## src/rtl/ibn_wb_loader.sv

```systemverilog
// Wishbone slave feeding a command FIFO to the ibnalhaytham core and holding its single result word.
// Define IBN_LOADER_IRQ_EN to drive irq from a registered copy of res_full; otherwise irq is tied low.
module ibn_wb_loader #(
    parameter logic [31:0] BASE_ADDR = 32'h3000_0000,
    parameter int          DEPTH     = 8
) (
    input  logic        wb_clk_i,
    input  logic        wb_rst_i,
    input  logic        wbs_stb_i,
    input  logic        wbs_cyc_i,
    input  logic        wbs_we_i,
    input  logic [3:0]  wbs_sel_i,
    input  logic [31:0] wbs_adr_i,
    input  logic [31:0] wbs_dat_i,
    output logic        wbs_ack_o,
    output logic [31:0] wbs_dat_o,
    output logic [31:0] cmd_data,
    output logic        cmd_valid,
    input  logic        cmd_ready,
    input  logic [31:0] res_data,
    input  logic        res_valid,
    output logic        irq
);
    localparam int         PW         = $clog2(DEPTH);
    localparam logic [PW:0] FULL_COUNT = (PW + 1)'(DEPTH);
    localparam logic [1:0] REG_CMD  = 2'd0;
    localparam logic [1:0] REG_STAT = 2'd1;
    localparam logic [1:0] REG_CTRL = 2'd2;
    localparam logic [1:0] REG_RES  = 2'd3;

    logic [31:0]   r_mem [DEPTH];
    logic [PW-1:0] r_wrPtr;
    logic [PW-1:0] r_rdPtr;
    logic [PW:0]   r_count;
    logic          r_ovf;
    logic          r_ack;
    logic [31:0]   r_datOut;
    logic [31:0]   r_resReg;
    logic          r_resFull;

    logic          w_hit;
    logic          w_wrHit;
    logic          w_rdHit;
    logic [1:0]    w_regSel;
    logic          w_empty;
    logic          w_full;
    logic          w_push;
    logic          w_pop;
    logic          w_pushOk;
    logic          w_overflow;
    logic          w_flush;
    logic          w_clrOvf;
    logic          w_resRead;
    logic [31:0]   w_stat;
    logic [31:0]   w_rdData;
    logic          w_unused;

    // The !ack term keeps a held strobe from re-hitting, so every access takes two cycles.
    assign w_hit    = wbs_stb_i & wbs_cyc_i & (wbs_adr_i[31:4] == BASE_ADDR[31:4]) & ~r_ack;
    assign w_wrHit  = w_hit & wbs_we_i;
    assign w_rdHit  = w_hit & ~wbs_we_i;
    assign w_regSel = wbs_adr_i[3:2];

    assign w_empty    = (r_count == '0);
    assign w_full     = (r_count == FULL_COUNT);
    assign w_push     = w_wrHit & (w_regSel == REG_CMD);
    assign w_pop      = ~w_empty & cmd_ready;
    assign w_flush    = w_wrHit & (w_regSel == REG_CTRL) & wbs_dat_i[0];
    assign w_clrOvf   = w_wrHit & (w_regSel == REG_CTRL) & wbs_dat_i[1];
    assign w_pushOk   = w_push & (~w_full | w_pop) & ~w_flush;
    assign w_overflow = w_push & w_full & ~w_pop & ~w_flush;
    assign w_resRead  = w_rdHit & (w_regSel == REG_RES);

    assign w_stat   = {16'b0, 8'(r_count), 4'b0, r_resFull, r_ovf, w_full, w_empty};
    assign w_unused = ^{wbs_sel_i, wbs_adr_i[1:0]};

    assign cmd_valid = ~w_empty;
    assign cmd_data  = w_empty ? 32'b0 : r_mem[r_rdPtr];
    assign wbs_ack_o = r_ack;
    assign wbs_dat_o = r_datOut;

    always_comb begin
        w_rdData = 32'b0;
        case (w_regSel)
            REG_STAT: w_rdData = w_stat;
            REG_RES:  w_rdData = r_resReg;
            default:  w_rdData = 32'b0;
        endcase
    end

    always_ff @(posedge wb_clk_i) begin
        if (wb_rst_i) begin
            r_ack    <= 1'b0;
            r_datOut <= 32'b0;
        end else begin
            r_ack    <= w_hit;
            r_datOut <= w_rdHit ? w_rdData : 32'b0;
        end
    end

    // Storage carries no reset; the empty flag masks stale contents from cmd_data.
    always_ff @(posedge wb_clk_i) begin
        if (w_pushOk) begin
            r_mem[r_wrPtr] <= wbs_dat_i;
        end
    end

    always_ff @(posedge wb_clk_i) begin
        if (wb_rst_i) begin
            r_wrPtr <= '0;
            r_rdPtr <= '0;
            r_count <= '0;
            r_ovf   <= 1'b0;
        end else begin
            if (w_flush) begin
                r_wrPtr <= '0;
                r_rdPtr <= '0;
                r_count <= '0;
            end else begin
                if (w_pushOk) begin
                    r_wrPtr <= r_wrPtr + PW'(1);
                end
                if (w_pop) begin
                    r_rdPtr <= r_rdPtr + PW'(1);
                end
                case ({w_pushOk, w_pop})
                    2'b10:   r_count <= r_count + (PW + 1)'(1);
                    2'b01:   r_count <= r_count - (PW + 1)'(1);
                    default: r_count <= r_count;
                endcase
            end
            if (w_clrOvf) begin
                r_ovf <= 1'b0;
            end else if (w_overflow) begin
                r_ovf <= 1'b1;
            end
        end
    end

    // A result arriving alongside a RES read wins: the read sees the old word, the flag stays set.
    always_ff @(posedge wb_clk_i) begin
        if (wb_rst_i) begin
            r_resReg  <= 32'b0;
            r_resFull <= 1'b0;
        end else if (res_valid) begin
            r_resReg  <= res_data;
            r_resFull <= 1'b1;
        end else if (w_resRead) begin
            r_resFull <= 1'b0;
        end
    end

`ifdef IBN_LOADER_IRQ_EN
    logic r_irq;

    always_ff @(posedge wb_clk_i) begin
        if (wb_rst_i) begin
            r_irq <= 1'b0;
        end else begin
            r_irq <= r_resFull;
        end
    end

    assign irq = r_irq;
`else
    assign irq = 1'b0;
`endif

endmodule
```

## config.mk

```make
export PLATFORM = ihp-sg13g2
export DESIGN_NAME = ibn_wb_loader
export DESIGN_NICKNAME = d
export VERILOG_FILES = /design/src/rtl/ibn_wb_loader.sv
export SDC_FILE = /design/constraint.sdc
export NUM_CORES = 1
export LEC_CHECK = 0
export BUFFER_PORTS_ARGS = -buffer_cell sg13g2_buf_2
export CAP_MARGIN = 20
export CORE_MARGIN = 24
export CORE_UTILIZATION = 42
export DETAILED_ROUTE_END_ITERATION = 10
export PLACE_DENSITY_LB_ADDON = 0.2
export SETUP_SLACK_MARGIN = 0.1
export SYNTH_ARGS = -nofsm -noshare
export SYNTH_HDL_FRONTEND = slang
export SYNTH_SLANG_ARGS = --single-unit
```

## constraint.sdc

```tcl
create_clock -name wb_clk_i -period 1.3 [get_ports wb_clk_i]
set_input_delay 0.065 -clock wb_clk_i [delete_from_list [all_inputs] [get_ports wb_clk_i]]
set_output_delay 0.065 -clock wb_clk_i [all_outputs]
set_load 0.02 [all_outputs]
```

==> metrics.md, run 1 <==
| Metric | Value |
|---|---|
| Metal2 WL | 27.9 mm |
| Slew Limit Fails | 0 |
| Core Footprint | 66700 µm² |
| I/O pin count | 174 |
| GRT Total Usage | 7.04% |
| First-pass GRT wire length | 78.1 mm |
| Synthesized area | 28300 µm² |
| Final setup vio count | 283 |
| Post-synthesis simple-gate area fraction | 7.30% |
| CTS tree | done |
| Antenna cell count | 0 |
| Critical path peak fanout | 6 |
| CP Cell Sequence | nor2b_2, nand4_1, or3_1, nor2_2, buf_2, nand3_1, buf_2, buf_16, buf_8, mux2_1 |
| Final hold viol count | 0 |
| Slew HR | 91.7% |
| Setup ws final | -189 ps |
| Status | finished, violations left |
| WL Metal4 | 425 µm |
| Sequential fraction of the synthesis area | 58.1% |
| PwrDens | 659 nW/µm² |
| Cell with the most instances after synthesis | dfrbpq_1 |
| Routed Antenna Nets | 0 |
| Final net count | 1941 |
| Compound-gate portion of the synthesized area | 2.62% |
| CP Capture Type | flip-flop |
| Largest net degree at the start of global routing | 9 |
| Vias in the first global route | 10900 |
| Worst skew pair latency | 330 ps |
| Final Skew | 8.88 ps |
| TritonCTS Buffers | 51 |
| Synth-to-layout area growth | 39.3% |
| Core Rows | 68 |
| Die width | 308 µm |
| Total congestion overflow | 0 |
| Initial antenna violation count | 0 |
| Slowest stage cell, crit path | or3_1 |
| Max layer used | Metal5 |
| DRC viols | 0 |
| Final wirelength | 51.6 mm |
| Peak supply drop | 7480 µV |
| Drt initial violations | 298 |
| Most used cell, CP | buf_2 |
| Clock root cell | buf_8 |
| Leading cell types by count after synthesis | dfrbpq_1, mux2_1, nand2_1 |
| Fin crit share | 115% |
| GP Congestion | 0.521 |
| CP Launch Type | flip-flop |
| Lkg Pwr | 2080 nW |
| Worst Setup Path Type | flip-flop to flip-flop |
| Post-synth top area share | 58.1% |
| Multiplexer share of the synthesized area | 25.1% |
| Hold/Removal Path Class | input port to flip-flop |
| RSZ-0062 raised after global routing | true |
| Syn Area/Cell | 25.6 µm² |
| Post-synth top area cell | dfrbpq_1 |
| Clock Sinks | 336 |
| Clk buf depth | 3 |
| Xor/xnor share of the synthesized area | 0.410% |
| Synth Flop Type | dfrbpq_1 |
| Distinct cell type count after synthesis | 31 |
| Max Cap Viol | 0 |
| Area contributors post-synth | dfrbpq_1, mux2_1, mux4_1, buf_16, nand2_1 |
| Die area | 94700 µm² |
| Syn Inst Count | 1107 |
| CP peak stage delay | 210 ps |
| Final HPWL DP | 37.6 mm |
| Routed vias/inst | 5.29 |
| Worst-margin pin slew | 209 ps |
| Syn. warnings | 1 |
| Total negative slack | -35680 ps |
| Total Power | 26.0 mW |
| Violated checks | negative setup slack |
| Height of the die | 308 µm |
| Tap cell count | 0 |
| Initial Utilization | 42.4% |
| Worst hold margin | 42.7 ps |
| Largest family of logic cells by synthesized area | multiplexers |
| H-tree depth | 3 |
| Number of synthesized register bits | 336 |
| Port Buf Inserts | 166 |
| Fmax achieved | 672 MHz |
| Max-fanout violation count | 0 |
| Initial DRT Pass Iterations | 4 |
| Clk slew on worst S/H paths | 30 ps |
| Metal3 wire len | 23.2 mm |
| Req. time, crit path | 1500 ps |
| Crit path DAT | 1690 ps |
| Vias | 9722 |
| Post-route minimum period | 1490 ps |
| Layout cell share with drive strength beyond 1 | 23.8% |
| WL/cell | 28.1 µm |
[critical path, delay by kind of cell, from the launching register on]
family / cells / cell delay (ps)
flops: 1 / 180
buf+inv: 4 / 420
mux: 1 / 140
simple gates: 5 / 620
[layout by cell type, fill, tap and decap left out, drive strengths merged, types with 3 or more instances in the layout]
| cell | netlist | layout |
|---|---|---|
| nor4 | 9 | 9 |
| nand4 | 3 | 3 |
| nor2b | 8 | 8 |
| nand2b | 34 | 34 |
| xor2 | 4 | 4 |
| and2 | 30 | 30 |
| mux2 | 258 | 258 |
| inv | 6 | 6 |
| nand2 | 106 | 106 |
| nor3 | 7 | 7 |
| tiehi | 1 | 336 |
| dfrbpq | 336 | 336 |
| nand3 | 13 | 13 |
| a21oi | 76 | 76 |
| dlygate4sd3 | 0 | 68 |
| nor2 | 26 | 26 |
| xnor2 | 4 | 4 |
| buf | 110 | 438 |
| mux4 | 64 | 64 |
| o21ai | 3 | 3 |
[routing by layer]
metal   global-route usage [%]  up-vias
Metal5                       0        -
Metal4                       0        2
Metal3                    11.7       54
Metal2                    17.0     4286
Metal1                       -     5380
[area by class of cell]
| cell class | instances | area, µm² |
|---|---|---|
| Clock buffer | 57 | 2390 |
| Sequential cell | 336 | 16500 |
| Inverter | 6 | 45.4 |
| Tie cell | 337 | 2450 |
| Fill cell | 3155 | 27300 |
| Timing Repair Buffer | 449 | 7790 |
| Multi-Input combinational cell | 653 | 10300 |
[report_power, final]
part	switching [mW]	internal (mW)	total, mW
Sequential	0.0573	14.2	14.2
Combinational	1.31	1.60	2.91
Clock	3.03	5.84	8.87
Total	4.40	21.6	26.0
[path summary, 6_finish.rpt]
| path | start | end | slack [ps] | depth (start not counted) |
|---|---|---|---|---|
| hold reg to reg | r_resReg[16] | wbs_dat_o[16] | 260 | 1 |
| hold / removal | wbs_we_i | wbs_dat_o[10] | 40 | 5 |
| setup / recovery | wbs_ack_o | r_mem[5][23] | -190 | 10 |
| setup reg to reg | wbs_ack_o | r_mem[5][23] | -190 | 10 |
[registers in the layout, indices dropped and copies added, names as in the netlist, named ones only]
signal	count
r_resFull	1
r_count	4
wbs_ack_o	1
r_resReg	32
r_ovf	1
r_rdPtr	3
r_wrPtr	3
wbs_dat_o	32
r_mem	256
[per-stage QoR]
step           worst slack, ps  utilization [%]  cell area (µm²)  std cells
3_5_place_dp              -261             48.8            32600       1653
6_report                  -189             59.1            39500       1838
2_1_floorplan            -50.1                -            30800       1442
5_1_grt                   -303             59.1            39500       1838
4_1_cts                   -153             57.6            38500       1812
3_3_place_gp              -263             48.8            32600       1653
[what timing repair did]
| item | 4_1_cts | 5_1_grt |
|---|---|---|
| setup buffers | 34 | 26 |
| hold endpoints to repair | 262 | 0 |
| resized for setup | 191 | 82 |
| hold buffers | 68 | 0 |
| pin swaps | 27 | 31 |
| setup endpoints to repair | 322 | 336 |
[logic make-up after synthesis]
logic type             count (synthesis)
other                                  2
AO/OA/AOI/OAI                         81
XOR/XNOR                               8
buffers and inverters                116
multiplexers                         322
AND/OR/NAND/NOR                      242
flip-flops                           336
Note: power is estimated with default switching activity, not from simulation.
==> run 2, diff against run 1 <==
Settings changed: CORE_ASPECT_RATIO set to 0.6.
==> run 2 against run 1 <==
Sequential cell count stayed put; cell area shrank 0.98%; register-to-register slack better by 70 ps; largest power group unchanged; core utilization up 0.21 points; critical path depth is the same; non-clock buffer count decreased by 36; critical endpoint is now r_mem[4][27]; the run still ends with negative setup slack unresolved; sequential share of layout area up 0.43 points; sequential power barely moved; total power up 2.1%; combinational power decreased by 5%; routed wire length rose by 3.6%.
==> metrics.md, run 2 (synthesis results as in run 1) <==
| Metric | Value |
|---|---|
| H-tree depth | 3 (unchanged) |
| Height of the die | 249 µm (-19%) |
| Vias in the first global route | 11000 (+0.68%) |
| RSZ-0062 raised after global routing | true |
| Final hold viol count | 0 (unchanged) |
| Register area | 16500 µm² (about the same) |
| First-pass GRT wire length | 81.3 mm (+4.2%) |
| Max Cap Viol | 0 (unchanged) |
| Final net count | 1905 (-1.9%) |
| Fin crit share | 109% (-5.4 points) |
| Critical Path Sink | r_mem[4][27] |
| Final wirelength | 53.4 mm (+3.6%) |
| Peak supply drop | 14400 µV (+92%) |
| Worst-margin pin slew | 278 ps (+68.3 ps) |
| Most common cell after layout, fill and taps aside | tiehi |
| Fillers | 3121 (-1.1%) |
| Final Non-Filler Cells | 1802 (-2.0%) |
| Routed Antenna Nets | 0 (unchanged) |
| Reg-to-reg startpoint | wbs_ack_o |
| Clk slew on worst S/H paths | 20 ps (about the same) |
| Post-route minimum period | 1420 ps (-70.5 ps) |
| Slew Limit Fails | 0 (unchanged) |
| Most frequent cells in the layout | tiehi, dfrbpq_1, mux2_1 |
| I/O pin count | 174 (unchanged) |
| Largest net degree at the start of global routing | 9 (unchanged) |
| Final Skew | 5.31 ps (-3.57 ps) |
| Final HPWL DP | 39.9 mm (+6.0%) |
| WL/cell | 29.7 µm (+5.7%) |
| CP Capture Type | flip-flop |
| Utilization after layout | 59.4% (+0.21 points) |
| CP Launch Type | flip-flop |
| Setup ws final | -118 ps (+70.5 ps) |
| Vias | 9534 (-1.9%) |
| Clock Sinks | 336 (unchanged) |
| GP Congestion | 0.470 (-9.9%) |
| DRC viols | 0 (unchanged) |
| Critical path peak fanout | 8 (+2) |
| Worst Setup Path Type | flip-flop to flip-flop |
| Die area | 95500 µm² (+0.87%) |
| Core Footprint | 65900 µm² (-1.3%) |
| Lkg Pwr | 2030 nW (-2.0%) |
| PwrDens | 680 nW/µm² (+3.1%) |
| Synth-to-layout area growth | 38.0% |
| Biggest register | r_mem |
| FF-to-FF End | r_mem[4][27] |
| Total congestion overflow | 0 (unchanged) |
| Fmax achieved | 705 MHz (+5.0%) |
| Port Buf Inserts | 166 (unchanged) |
| GRT Total Usage | 7.33% (+0.29 points) |
| Clock root cell | buf_16 |
| Drt initial violations | 376 (+26%) |
| Max-fanout violation count | 0 (unchanged) |
| Initial Utilization | 43.0% (+0.58 points) |
| Status | finished, violations left |
| Worst skew pair latency | 280 ps (-50 ps) |
| Layout cell share with drive strength beyond 1 | 24.9% (+1.1 points) |
| Die width | 383 µm (+25%) |
| Antenna cell count | 0 (unchanged) |
| Hold/Removal Path Class | input port to flip-flop |
| FF-to-FF path depth | 10 (unchanged) |
| Initial DRT Pass Iterations | 4 (unchanged) |
| Clk buf depth | 3 (unchanged) |
| Routed vias/inst | 5.29 (about the same) |
| Req. time, crit path | 1460 ps (-40 ps) |
| Area of the multi-input gates | 10400 µm² (+0.46%) |
| Metal2 WL | 28.4 mm (+1.6%) |
| Placed insts | 1644 (-0.54%) |
| Crit path DAT | 1580 ps (-110 ps) |
| Worst setup path start | wbs_ack_o |
| TritonCTS Buffers | 51 (unchanged) |
| FF-to-FF setup slack | -120 ps (+70 ps) |
| Initial antenna violation count | 0 (unchanged) |
| Violated checks | negative setup slack |
| Tap cell count | 0 (unchanged) |
| Final setup vio count | 292 (+3.2%) |
| Max reg flops | 256 (unchanged) |
| WL Metal4 | 281 µm (-34%) |
| CTS tree | done |
| Core Rows | 52 (-24%) |
| Slew HR | 88.9% (-2.7 points) |
| Metal3 wire len | 24.8 mm (+6.7%) |
## run 2: what timing repair did
action,4_1_cts,5_1_grt
setup buffers,41,14
gates resized for setup,213,69
hold buffers,43,3
endpoints found under the setup margin,321,336
hold endpoints to repair,54,3
pin swaps,51,30
## run 2: cell type report
class | count | share of cell area, %
Sequential cell | 336 | 42.1
Multi-Input combinational cell | 653 | 26.6
Timing Repair Buffer | 413 | 18.3
Clock buffer | 57 | 6.61
Tie cell | 337 | 6.26
Inverter | 6 | 0.0835
## run 2: how the worst min path moves through the flow
| stage | cells past startpoint | endpoint | start |
|---|---|---|---|
| floorplan | 2 | r_resReg[31] | res_data[31] |
| finish | 2 | r_mem[7][15] | wbs_dat_i[15] |
| global placement | 3 | r_resReg[31] | res_data[31] |
| CTS | 2 | r_mem[5][12] | wbs_dat_i[12] |
| detailed placement | 3 | r_resReg[31] | res_data[31] |
| global route | 2 | r_mem[5][8] | wbs_dat_i[8] |
## run 2: routing by layer
layer / up-vias / share of wire [%] / track usage, %
Metal5: - / 0 / 0
Metal4: 0 / 0.53 / 0.0935
Metal3: 35 / 46 / 12.7
Metal2: 4216 / 53 / 16.9
Metal1: 5283 / - / -
## run 2: critical path, cell delays in order, from the launching register on
cell      delay (ps)
dfrbpq_2         190
nor2b_1           60
nand4_1           90
buf_2            110
or3_1            150
nor2_2            90
buf_8            100
nand3_1          150
buf_8            150
buf_16            90
mux2_1           130
## run 2: through the flow
step	worst slack, ps	area (µm²)	total power, mW	hold slack [ps]	setup TNS (ps)
finish	-118	39100	26.6	51.1	-21690
global route	-241	39100	27.3	0.950	-55240
CTS	-185	38200	26.6	0.740	-33050
detailed placement	-255	32500	16.2	244	-48450
global placement	-235	32500	16.2	241	-41340
floorplan	-50.1	30800	15.4	171	-8290
## run 2: report_power, final
group | internal (mW) | total [mW] | switching [mW]
Combinational | 1.53 | 2.77 | 1.24
Clock | 6.37 | 9.55 | 3.18
Sequential | 14.2 | 14.2 | 0.0596
Total | 22.1 | 26.6 | 4.48
==> run 3, diff against run 2 <==
==> constraint.sdc (replaced) <==
create_clock -name wb_clk_i -period 1.3 [get_ports wb_clk_i]
set_input_delay 0.26 -clock wb_clk_i [delete_from_list [all_inputs] [get_ports wb_clk_i]]
set_output_delay 0.26 -clock wb_clk_i [all_outputs]
set_load 0.02 [all_outputs]
==> run 3 against run 2 <==
Total power increased by 1.8%; the flow still finishes with violations (negative setup slack); core utilization increased by 0.31 points; setup slack got worse by 39 ps; first-iteration DRC count decreased by 16%; sequential share of layout area decreased by 0.23 points; clock power decreased by 0.5%; sequential power about the same; hold slack improved by 110 ps; clock skew decreased by 0.85 ps; global-route usage decreased by 0.080 points; critical path depth unchanged.
==> metrics.md, run 3 (synthesis results as in run 1) <==
| Metric | Value |
|---|---|
| Min-Delay Endpoint | r_resReg[2] |
| Placed insts | 1663 (+1.2%) |
| Setup ws final | -157 ps (-38.6 ps) |
| Die area | 95500 µm² (unchanged) |
| Slew Limit Fails | 0 (unchanged) |
| Req. time, crit path | 1450 ps (about the same) |
| Post-route design area | 39300 µm² (+0.52%) |
| Synth-to-layout area growth | 38.7% |
| Most frequent cells in the layout | tiehi, dfrbpq_1, mux2_1 |
| Clk slew on worst S/H paths | 30 ps (about the same) |
| RSZ-0062 raised after global routing | true |
| Crit path DAT | 1610 ps (+30 ps) |
| Sw Ratio | 16.9% (+0.065 points) |
| Clock Sinks | 336 (unchanged) |
| CP Capture Type | flip-flop |
| Routed Antenna Nets | 0 (unchanged) |
| WL Metal4 | 281 µm (unchanged) |
| Total negative slack | -36150 ps (-14460 ps) |
| DRC viols | 0 (unchanged) |
| TritonCTS Buffers | 51 (unchanged) |
| Die width | 383 µm (unchanged) |
| Critical path peak fanout | 8 (unchanged) |
| Sequential share of power | 52.7% (-0.9 points) |
| Min-Delay Startpoint | res_data[2] |
| Vias in the first global route | 10800 (-1.5%) |
| Worst Setup Path Type | flip-flop to flip-flop |
| Lkg Pwr | 2030 nW (-0.28%) |
| Initial antenna violation count | 0 (unchanged) |
| FF-to-FF setup slack | -160 ps (-40 ps) |
| I/O pin count | 174 (unchanged) |
| Pint | 22.5 mW (+1.8%) |
| Final hold viol count | 0 (unchanged) |
| Clock root cell | buf_16 |
| Drt initial violations | 315 (-16%) |
| Slew HR | 90.9% (+2.0 points) |
| Final Non-Filler Cells | 1766 (-2.0%) |
| Core Footprint | 65900 µm² (unchanged) |
| FF-to-FF End | r_mem[2][13] |
| Fmax achieved | 686 MHz (-2.7%) |
| Tap cell count | 0 (unchanged) |
| Worst skew pair latency | 280 ps (about the same) |
| Port Buf Inserts | 166 (unchanged) |
| Antenna cell count | 0 (unchanged) |
| FF-to-FF path depth | 10 (unchanged) |
| Violated checks | negative setup slack |
| Max reg flops | 256 (unchanged) |
| Post-route minimum period | 1460 ps (+38.6 ps) |
| Final HPWL DP | 40.3 mm (+1.1%) |
| Most common cell after layout, fill and taps aside | tiehi |
| Worst hold margin | 159 ps (+108 ps) |
| Metal2 WL | 27.7 mm (-2.3%) |
| Height of the die | 249 µm (unchanged) |
| Initial Utilization | 43.0% (unchanged) |
| Logic gate share of total power | 12.2% (+1.8 points) |
| Placed Area | 32800 µm² (+0.90%) |
| Core Rows | 52 (unchanged) |
| Peak supply drop | 30600 µV (+110%) |
| Initial DRT Pass Iterations | 4 (unchanged) |
| GRT Total Usage | 7.25% (-0.080 points) |
| Total Power | 27.1 mW (+1.8%) |
| Clk buf depth | 3 (unchanged) |
| Fin crit share | 112% (+3.0 points) |
| Final net count | 1869 (-1.9%) |
| Hold Crit Depth | 3 (+1) |
| Hold_buf cts | 0 (-100%) |
| Hold/Removal Path Class | input port to flip-flop |
| Reg-to-reg startpoint | wbs_ack_o |
| PwrDens | 688 nW/µm² (+1.3%) |
| CTS tree | done |
| Max Cap Viol | 0 (unchanged) |
| Register area | 16500 µm² (about the same) |
| Final wirelength | 53.5 mm (+0.10%) |
| Fillers | 3121 (unchanged) |
| Status | finished, violations left |
| Final Skew | 4.46 ps (-0.851 ps) |
| Biggest register | r_mem |
| Total congestion overflow | 0 (unchanged) |
| Max-fanout violation count | 0 (unchanged) |
| Worst-margin pin slew | 228 ps (-49.6 ps) |
| Routed vias/inst | 5.37 (+1.4%) |
| Final setup vio count | 303 (+3.8%) |
| Vias | 9475 (-0.62%) |
| First-pass GRT wire length | 80.7 mm (-0.80%) |
| Switching power | 4.58 mW (+2.2%) |
| Clock share of power | 35.1% (-0.8 points) |
| CP Launch Type | flip-flop |
| H-tree depth | 3 (unchanged) |
| Largest net degree at the start of global routing | 9 (unchanged) |
| Layout cell share with drive strength beyond 1 | 26.0% (+1.1 points) |
| WL/cell | 30.3 µm (+2.1%) |
| GP Congestion | 0.524 (+12%) |
| Metal3 wire len | 25.4 mm (+2.6%) |
| Area of the multi-input gates | 10400 µm² (-0.19%) |
-- run 3: cell type report --
type / count / share of cell area (%)
clock buffers: 57 / 6.58
inverters: 6 / 0.115
multi-input cells: 653 / 26.4
flip-flops and latches: 336 / 41.9
tie cells: 337 / 6.22
repair buffers: 377 / 18.8
-- run 3: what timing repair did --
| item | 4_1_cts | 5_1_grt |
|---|---|---|
| setup endpoints to repair | 335 | 335 |
| pin swaps | 51 | 28 |
| hold endpoints to repair | 0 | 0 |
| gates resized for setup | 254 | 73 |
| setup buffers | 29 | 17 |
-- run 3: critical path, stage by stage (launching register included) --
cell and delay [ps]:
dfrbpq_1 170, nor2b_1 60, nand4_1 100, buf_2 110
or3_1 170, nor2_2 150, nand3_1 120, buf_4 120
buf_16 90, buf_16 80, mux2_1 130
-- run 3: power by group through the flow --
| stage | Clock, mW | Sequential [mW] | Combinational, mW |
|---|---|---|---|
| 4_1_cts | 9.62 | 14.2 | 2.61 |
| 2_1_floorplan | 0 | 14.3 | 1.11 |
| 3_3_place_gp | 0 | 14.3 | 1.94 |
| 6_report | 9.50 | 14.3 | 3.29 |
| 5_1_grt | 9.98 | 14.3 | 3.49 |
| 3_5_place_dp | 0 | 14.4 | 1.96 |
-- run 3: worst max-delay path by stage --
stage                              end  cells after the start          start  slack, ps
after floorplan            r_mem[0][0]                      9  wbs_adr_i[27]       -200
after global placement    r_mem[0][21]                      9  wbs_adr_i[23]       -480
after detailed placement  r_mem[0][21]                      9  wbs_adr_i[23]       -480
after CTS                 cmd_data[26]                      7      flip-flop       -220
after global routing      r_mem[5][31]                      9      wbs_ack_o       -320
final                     r_mem[2][13]                     10      wbs_ack_o       -160
-- run 3: stage by stage --
step	setup WS (ps)	utilization, %
2_1_floorplan	-200	-
3_3_place_gp	-481	49.8
3_5_place_dp	-482	49.8
4_1_cts	-216	58.2
5_1_grt	-323	59.7
6_report	-157	59.7
-- run 3: routing by layer --
layer   GRT usage [%]  share of wire, %
Metal3           12.8                48
Metal5              0             0.093
Metal2           16.5                52
Metal4              0              0.53
